### src/rtl/pkg_keccak.sv
// ============================================================================
// Module      : pkg_keccak
// Description : Shared word width, rate, padding constants, padder state type
//               and byte-count helper for the Keccak padder.
//               Build macro: KECCAK_SHA3_PAD_EN selects the SHA-3 domain
//               suffix (0x06) as PAD_BYTE instead of Keccak pad10*1 (0x01).
// Revision    : 1.0 - initial release
// ============================================================================
`default_nettype none

package pkg_keccak;

    parameter int N          = 64;
    localparam int RATE_WORDS = 16;

    // Bytes per message word and the position of the final word in a block
    localparam logic [3:0] WORD_BYTES = 4'(N / 8);
    localparam logic [3:0] LAST_POS   = 4'(RATE_WORDS - 1);

`ifdef KECCAK_SHA3_PAD_EN
    localparam logic [7:0] PAD_BYTE = 8'h06;
`else
    localparam logic [7:0] PAD_BYTE = 8'h01;
`endif
    localparam logic [7:0] PAD_LAST = 8'h80;

    typedef enum logic [1:0] {
        ABSORB = 2'd0,
        PAD    = 2'd1,
        LAST   = 2'd2,
        DRAIN  = 2'd3
    } padder_state_t;

    // Byte counts beyond a full word are treated as a full word
    function automatic logic [3:0] clamp_bytes(input logic [3:0] k);
        return (k > WORD_BYTES) ? WORD_BYTES : k;
    endfunction

endpackage

`default_nettype wire

### src/rtl/keccak_pad_word.sv
// ============================================================================
// Module      : keccak_pad_word
// Description : Combinational word formatter. Keeps the low i_keep_bytes
//               bytes of i_data, optionally places PAD_BYTE directly above
//               them, and optionally ORs PAD_LAST into the top byte.
// Revision    : 1.0 - initial release
// ============================================================================
`default_nettype none

module keccak_pad_word
    import pkg_keccak::*;
(
    input  logic [N-1:0] i_data,
    input  logic [3:0]   i_keep_bytes,
    input  logic         i_pad_en,
    input  logic         i_final_en,
    output logic [N-1:0] o_word
);

    // Byte-wise mask, pad insertion and final-bit merge
    always_comb begin
        o_word = '0;
        for (int i = 0; i < N / 8; i++) begin
            if (4'(i) < i_keep_bytes) begin
                o_word[8*i +: 8] = i_data[8*i +: 8];
            end else if (i_pad_en && (4'(i) == i_keep_bytes)) begin
                o_word[8*i +: 8] = PAD_BYTE;
            end
        end
        if (i_final_en) begin
            o_word[N-1 -: 8] = o_word[N-1 -: 8] | PAD_LAST;
        end
    end

endmodule

`default_nettype wire

### src/rtl/keccak_padder.sv
// ============================================================================
// Module      : keccak_padder
// Description : Streams message words into the Keccak absorb buffer, applying
//               multi-rate padding on the final word and emitting extra pad
//               words up to the end of the rate block. Flags the final block
//               and waits for the digest to drain before accepting a new
//               message. Build macro KECCAK_SHA3_PAD_EN (see pkg_keccak).
// Revision    : 1.0 - initial release
// ============================================================================
`default_nettype none

module keccak_padder
    import pkg_keccak::*;
(
    input  logic         Clock,
    input  logic         Reset,
    input  logic [N-1:0] Msg_in,
    input  logic         Msg_in_valid,
    input  logic         Msg_in_last,
    input  logic [3:0]   Msg_in_bytes,
    output logic         Msg_in_ready,
    output logic [N-1:0] Din_buffer_in,
    output logic         Din_buffer_in_valid,
    input  logic         Din_buffer_full,
    input  logic         Ready,
    output logic         Last_block,
    input  logic         Dout_buffer_out_valid
);

    padder_state_t r_state;
    logic [3:0]    r_pos;
    logic          r_drain_seen;
    logic          r_pad_pending;   // first pad word must carry PAD_BYTE in byte 0
    logic          r_last_block;

    logic [3:0]    w_k;
    logic          w_short;
    logic          w_at_end;
    logic          w_xfer;
    logic [3:0]    w_keep;
    logic          w_pad_en;
    logic          w_final_en;
    logic [N-1:0]  w_word;

    assign w_k      = clamp_bytes(Msg_in_bytes);
    assign w_short  = (w_k != WORD_BYTES);
    assign w_at_end = (r_pos == LAST_POS);
    assign w_xfer   = Din_buffer_in_valid && !Din_buffer_full;

    // Handshake and formatter controls decoded from the current state
    always_comb begin
        Msg_in_ready        = 1'b0;
        Din_buffer_in_valid = 1'b0;
        w_keep              = '0;
        w_pad_en            = 1'b0;
        w_final_en          = 1'b0;
        case (r_state)
            ABSORB: begin
                Msg_in_ready        = !Din_buffer_full;
                Din_buffer_in_valid = Msg_in_valid;
                if (Msg_in_last) begin
                    w_keep     = w_k;
                    w_pad_en   = w_short;
                    w_final_en = w_short && w_at_end;
                end else begin
                    w_keep     = WORD_BYTES;
                end
            end
            PAD: begin
                Din_buffer_in_valid = 1'b1;
                w_pad_en            = r_pad_pending;
                w_final_en          = w_at_end;
            end
            default: begin
            end
        endcase
    end

    keccak_pad_word u_pad_word (
        .i_data       (Msg_in),
        .i_keep_bytes (w_keep),
        .i_pad_en     (w_pad_en),
        .i_final_en   (w_final_en),
        .o_word       (w_word)
    );

    assign Din_buffer_in = Din_buffer_in_valid ? w_word : '0;
    assign Last_block    = r_last_block;

    // Padder FSM, block position counter and registered final-block flag
    always_ff @(posedge Clock or posedge Reset) begin
        if (Reset) begin
            r_state       <= ABSORB;
            r_pos         <= '0;
            r_drain_seen  <= 1'b0;
            r_pad_pending <= 1'b0;
            r_last_block  <= 1'b0;
        end else begin
            case (r_state)
                ABSORB: begin
                    if (w_xfer) begin
                        r_pos <= r_pos + 4'd1;
                        if (Msg_in_last) begin
                            if (w_short && w_at_end) begin
                                r_state      <= LAST;
                                r_last_block <= 1'b1;
                            end else begin
                                r_state       <= PAD;
                                r_pad_pending <= !w_short;
                            end
                        end
                    end
                end
                PAD: begin
                    if (w_xfer) begin
                        r_pos         <= r_pos + 4'd1;
                        r_pad_pending <= 1'b0;
                        if (w_at_end) begin
                            r_state      <= LAST;
                            r_last_block <= 1'b1;
                        end
                    end
                end
                LAST: begin
                    if (Din_buffer_full && Ready) begin
                        r_state      <= DRAIN;
                        r_last_block <= 1'b0;
                        r_drain_seen <= 1'b0;
                    end
                end
                DRAIN: begin
                    if (Dout_buffer_out_valid) begin
                        r_drain_seen <= 1'b1;
                    end else if (r_drain_seen) begin
                        r_state      <= ABSORB;
                        r_pos        <= '0;
                        r_drain_seen <= 1'b0;
                    end
                end
                default: begin
                    r_state <= ABSORB;
                end
            endcase
        end
    end

endmodule

`default_nettype wire

### config.mk
export PLATFORM = asap7
export DESIGN_NAME = keccak_padder
export DESIGN_NICKNAME = d
export VERILOG_FILES = /design/src/rtl/pkg_keccak.sv /design/src/rtl/keccak_pad_word.sv /design/src/rtl/keccak_padder.sv
export SDC_FILE = /design/constraint.sdc
export NUM_CORES = 1
export LEC_CHECK = 0
export BUFFER_PORTS_ARGS = -buffer_cell BUFx4_ASAP7_75t_R
export CAP_MARGIN = 20
export CORE_UTILIZATION = 34
export CORNER = BC
export CTS_CLUSTER_SIZE = 8
export DETAILED_ROUTE_END_ITERATION = 7
export HOLD_SLACK_MARGIN = 6.0
export PLACE_DENSITY = 0.78
export RECOVER_POWER = 50
export SYNTH_ARGS = -nofsm -noshare
export SYNTH_HDL_FRONTEND = slang
export SYNTH_SLANG_ARGS = --single-unit
export TNS_END_PERCENT = 5
### constraint.sdc
# times in ps, capacitances in fF
create_clock -name Clock -period 160 [get_ports Clock]
set_input_delay 8 -clock Clock [delete_from_list [all_inputs] [get_ports Clock]]
set_output_delay 8 -clock Clock [all_outputs]
set_load 3 [all_outputs]
==> flow_summary.ini, run 1 <==
[floorplan]
boundaryPins = 142
start_util = 0.350
rows = 26
core_area_um2 = 50.0
fp.dieW_um = 9.17
die_area_um2 = 84.1
die_h_um = 9.17

[clock_network]
clock-sinks = 9
numCtsBuffers = 3
cts_max_level = 1
root_buffer = BUFx2
clkSlewWorstSetupHoldPaths_ps = 14
cts_tree = done
cts_buffer_depth = 2
clk_latency_ps = 29

[grt]
grt-ovfl-total = 0
grt_pass1_wl_mm = 1.09
gr-usage-m4 = 0.0369
grt_pass1_vias = 2195
grt_start_max_net_pins = 16
grtUsagem2 = 0.217
m3_usage = 0.197
grt.busiest_layer = M2
grt_usage = 0.101

[power_and_ir_drop]
switching_share = 0.383
switchingPower_w = 0.000468
clockPowerShare = 0.053
cellPowerDensity_mw_per_mm2 = 31800
combPwrFrac = 0.807
fin_total_pwr_w = 0.00122
peakVddDrop_mv = 6.91
leakage_nw = 30.4
power.internal_w = 0.000755
seq_power_share = 0.140

[critical_path]
crit_path_start_kind = flip-flop
critical_path_class = reg2out
worst_setup_path_end_kind = output port
worst-path-max-fanout = 15
reg2reg_from = r_state[1]$_DFFE_PP0P_
arrival_ps = 178
cp.required_ps = 152
crit_start = r_state[1]$_DFFE_PP0P_

[hold_path]
min_path_type = in2async

[logic_synthesis]
synth.distinct_cells = 26
synth_top_cell_by_area = AND2x2
synth_warnings = 1
yosys-top-cells-area = AND2x2 21%, DFFASRHQNx1 20%, AND3x1 13%
synth_cells = 168
avgSynthCellArea_um2 = 0.104
ys_ff_latch = 9
yosysSeqAreaShare = 0.195
yosys.area.top_type_share = 0.205
syn-cell-area_um2 = 17.5

[sta]
drv_slew = 0
worstMarginPinSlew_ps = 60.0
fin_skew_ps = 1.41
post-route-period-util = 1.16
rsz0062_at_grt = yes
fin_crit_ps = 186
fin_hold_ws_ps = 7.62
final.setup.worst_slack_ps = -25.7
worst_slew_margin_rel = 0.812
tns_ps = -1507
finalHoldViolations = 0
finalSetupViolCount = 71
max_freq_ghz = 5.38

[status]
violations = negative setup slack
status = complete, but fails checks

[route]
drtPass1Iterations = 3
drtIter0Drc = 23
post_drt_wl_per_cell_um = 1.83
wl_um = 723
vias = 2327
avgViaCountPerCell = 5.89
drc = 0
postRouteAntennaNets = 0

[layout]
num_antenna_cells = 0
drive_above_1_share = 0.726
design_area_um2 = 38.5
synthToLayoutAreaGrowth_pct = 120
fin_util = 0.770
layout.nets = 419

[flow_run]
drv_cap = 0

[placed_design]
port_buffers = 141
place_area_um2 = 35.4
dp_hpwl_um = 595
place.gp.congestion = 0.562
[worst max-delay path, cell delays in order (launching register included)]
cell and delay [ps]:
DFFASRHQNx1 48, AND3x2 27, BUFx6f 15, BUFx6f 17, AND3x1 18, BUFx4 19
[sequential cells by signal, indices dropped and copies added (netlist names)]
name and flops:
r_pos 4, r_state 2, Last_block 1, r_pad_pending 1
r_drain_seen 1
[logic make-up after synthesis]
| group | Yosys count | synth area share |
|---|---|---|
| other cells | 1 | 0.00250 |
| buf+inv | 25 | 0.0825 |
| flops | 9 | 0.195 |
| compound gates | 42 | 0.258 |
| simple gates | 91 | 0.462 |
[timing repair]
item / CTS / global route
setup endpoints to repair: 72 / 74
setup buffers: 3 / 0
resized for setup: 79 / 20
pin swaps: 40 / 4
hold endpoints to repair: 10 / 0
hold buffers: 2 / 0
[cells in the mapped netlist (all sizes together)]
cell type   n
DFFASRHQN   9
TIEHI       1
AND5        1
NAND2       4
OR2         3
OR3         4
OA211       6
AND4        2
AO211       1
BUF         7
AOI21       1
NOR2        5
AO221       1
AND2       41
OA21       19
OR4         4
AND3       27
AO32        3
OAI21       2
AO21        9
INV        18
[stage by stage]
| step | std cells | setup WS (ps) |
|---|---|---|
| floorplan | 176 | -6.67 |
| global placement | 386 | -6.58 |
| detailed placement | 386 | -8.33 |
| CTS | 395 | -26.3 |
| global route | 395 | -31.6 |
| finish | 395 | -25.7 |
[worst paths after layout]
path                                            end  slack [ps]  depth (start not counted)
setup reg to reg             Last_block$_DFFE_PP0P_         -18                          7
hold reg to reg              Last_block$_DFFE_PP0P_          40                          1
setup / recovery                  Din_buffer_in[62]         -26                          5
max in group asynchronous      r_pos[1]$_DFFE_PP0P_         141                          3
min in group Clock           Last_block$_DFFE_PP0P_          10                          3
hold / removal             r_drain_seen$_DFFE_PP0P_           8                          3
[placed cells by master (no fill, tap or decap), types with 2 or more instances in the layout]
master and count:
AND2x2 40, AND3x1 26, AND4x1 2, AO21x1 9
AO32x1 3, BUFx2 6, BUFx3 19, BUFx4 95
BUFx4f 5, BUFx6f 49, DFFASRHQNx1 9, INVx1 15
INVx2 2, NAND2x1 4, NOR2x1 5, OA211x2 6
OA21x2 19, OAI21x1 2, OR2x2 3, OR3x1 4
OR4x1 4, TIEHIx1 9
[cell type report]
| class | count | area, µm² |
|---|---|---|
| Sequential cell | 9 | 3.41 |
| Fill cell | 266 | 11.5 |
| Timing Repair Buffer | 170 | 19.2 |
| Inverter | 18 | 0.860 |
| Tap cell | 52 | 1.52 |
| Tie cell | 9 | 0.394 |
| Clock buffer | 4 | 0.292 |
| Multi-Input combinational cell | 133 | 12.8 |
[power by group through the flow]
stage | Clock (W) | Sequential (W) | Combinational, W
floorplan | 0 | 0.000182 | 0.000485
global placement | 0 | 0.000173 | 0.000866
detailed placement | 0 | 0.000174 | 0.000872
CTS | 0.0000652 | 0.000172 | 0.000968
global route | 0.0000675 | 0.000174 | 0.00102
finish | 0.0000644 | 0.000171 | 0.000988
[layer usage]
metal	vias to the layer above	wire, µm
M7	-	0
M6	0	0
M5	0	44
M4	63	76
M3	190	327
M2	1153	275
M1	921	-
(Power assumes the default switching activity.)
==> inputs of run 2 (changes only) <==
--- a/config.mk
+++ b/config.mk
@@ -11,6 +11,7 @@
 export CORNER = BC
 export CTS_CLUSTER_SIZE = 8
 export DETAILED_ROUTE_END_ITERATION = 7
+export GPL_TIMING_DRIVEN = 0
 export HOLD_SLACK_MARGIN = 6.0
 export PLACE_DENSITY = 0.78
 export RECOVER_POWER = 50
==> run 2 against run 1 <==
The run still ends with negative setup slack unresolved. Flip-flop and latch count is the same. Non-clock buffer count down 5. Power is 2.4% higher. Via count rose by 1.5%. Register-to-register slack got worse by 13 ps. Setup slack got worse by 6.4 ps. Wire length grew 1.7%. First-iteration DRC count decreased by 43%. Critical path depth up 1. Critical endpoint is now Din_buffer_in[0]. Largest cell class unchanged.
==> flow_summary.ini, run 2 (synthesis results as in run 1) <==
[power_and_ir_drop]
cellPowerDensity_mw_per_mm2 = 32700
clockPowerShare = 0.048
peakVddDrop_mv = 7.46
seq_power_share = 0.144
switching_share = 0.388
leakage_nw = 30.0
combPwrFrac = 0.808
switchingPower_w = 0.000486
power.internal_w = 0.000767

[floorplan]
die_h_um = 9.17
boundaryPins = 142
start_util = 0.350
fp.dieW_um = 9.17
core_area_um2 = 50.0
rows = 26
die_area_um2 = 84.1

[route]
postRouteAntennaNets = 0
drc = 0
vias = 2362
avgViaCountPerCell = 6.04
post_drt_wl_per_cell_um = 1.88
drtIter0Drc = 13
wl_um = 735
drtPass1Iterations = 3

[flow_run]
drv_cap = 0

[clock_network]
cts_tree = done
clk_latency_ps = 28
cts_max_level = 1
cts_buffer_depth = 2
numCtsBuffers = 3
clkSlewWorstSetupHoldPaths_ps = 12
clock-sinks = 9
root_buffer = BUFx2

[layout]
num_antenna_cells = 0
synthToLayoutAreaGrowth_pct = 119
final_cell_mix = 95 x BUFx4, 45 x BUFx6f, 37 x AND2x2
drive_above_1_share = 0.723
final_common_cell = BUFx4
largest_reg_flops = 4
top_register = r_pos
reg_top3 = r_pos x4, r_state x2
layout.nets = 415

[critical_path]
worst_setup_path_end_kind = output port
reg2reg_to = Last_block$_DFFE_PP0P_
arrival_ps = 184
reg2reg_from = r_state[1]$_DFFE_PP0P_
crit_path_start_kind = flip-flop
worst-path-max-fanout = 4
reg2reg_setup_slack_ps = -31
critical_path_class = reg2out
cp.required_ps = 152
reg2reg_depth = 7

[sta]
rsz0062_at_grt = yes
worstMarginPinSlew_ps = 51.4
finalSetupViolCount = 74
post-route-period-util = 1.20
drv_slew = 0
fin_crit_ps = 192
tns_ps = -1647
fin_skew_ps = 1.29
worst_slew_margin_rel = 0.839
final.setup.worst_slack_ps = -32.1
finalHoldViolations = 0
max_freq_ghz = 5.21

[placed_design]
port_buffers = 140
place.gp.congestion = 0.541
detailedPlace.worstSlack_ps = -27.9
dp_hpwl_um = 582

[status]
violations = negative setup slack
status = complete, but fails checks

[hold_path]
min_path_type = in2async

[grt]
grt-ovfl-total = 0
grt_usage = 0.104
grt_pass1_vias = 2152
grt_pass1_wl_mm = 1.13
grt_start_max_net_pins = 11
run 2: cell types whose count changed in the layout (fill, tap and decap cells not counted), sizes merged:
cell,before,now
AND3,27,28
BUF,174,169
run 2: routing by layer:
layer,up-vias,GRT usage,wire length (µm)
M1,915,-,-
M2,1178,0.222,272
M3,202,0.204,329
M4,67,0.0345,80
M5,0,0.0445,53
M6,0,0,0
M7,-,0,0
run 2: worst max-delay path by stage:
stage                             end  cells after the start              startpoint
2_1_floorplan  Last_block$_DFFE_PP0P_                      5  r_state[1]$_DFFE_PP0P_
3_3_place_gp        Din_buffer_in[35]                      5  r_state[1]$_DFFE_PP0P_
3_5_place_dp        Din_buffer_in[35]                      5  r_state[1]$_DFFE_PP0P_
4_1_cts        Last_block$_DFFE_PP0P_                      7  r_state[1]$_DFFE_PP0P_
5_1_grt             Din_buffer_in[35]                      5  r_state[0]$_DFFE_PP0P_
6_report             Din_buffer_in[0]                      6  r_state[0]$_DFFE_PP0P_
run 2: through the flow:
step	total power [W]	util	cell area, µm²	hold slack, ps	std cells
2_1_floorplan	0.000667	-	17.8	5.14	176
3_3_place_gp	0.000934	0.672	33.7	23.8	368
3_5_place_dp	0.000940	0.672	33.7	23.9	368
4_1_cts	0.00122	0.760	38.1	6.43	391
5_1_grt	0.00129	0.765	38.3	7.51	391
6_report	0.00125	0.765	38.3	6.44	391
run 2: power by group through the flow:
stage	clock network, W	registers [W]	logic (W)
after floorplan	0	0.000182	0.000485
after global placement	0	0.000186	0.000748
after detailed placement	0	0.000187	0.000753
after CTS	0.0000611	0.000178	0.000981
after global routing	0.0000636	0.000182	0.00104
final	0.0000603	0.000180	0.00101
run 2: layout make-up:
| cell class | count | area (µm²) |
|---|---|---|
| flip-flops and latches | 9 | 3.41 |
| inverters | 18 | 0.889 |
| clock buffers | 4 | 0.292 |
| fillers | 272 | 11.7 |
| tie cells | 9 | 0.394 |
| plain buffers | 7 | 0.758 |
| multi-input cells | 134 | 13.2 |
| repair buffers | 158 | 17.9 |
| well taps | 52 | 1.52 |
run 2: critical path, stage by stage, from the launching register on:
cell	delay (ps)
DFFASRHQNx1	53
BUFx3	24
BUFx6f	14
OA211x2	25
INVx1	6
AND3x1	19
BUFx4f	14
run 2: timing repair:
action	in CTS	in global routing
setup endpoints to repair	73	75
gates cloned	1	0
setup buffers	16	0
pin swaps	43	7
hold buffers	2	0
resized for setup	99	9
hold endpoints to repair	10	0
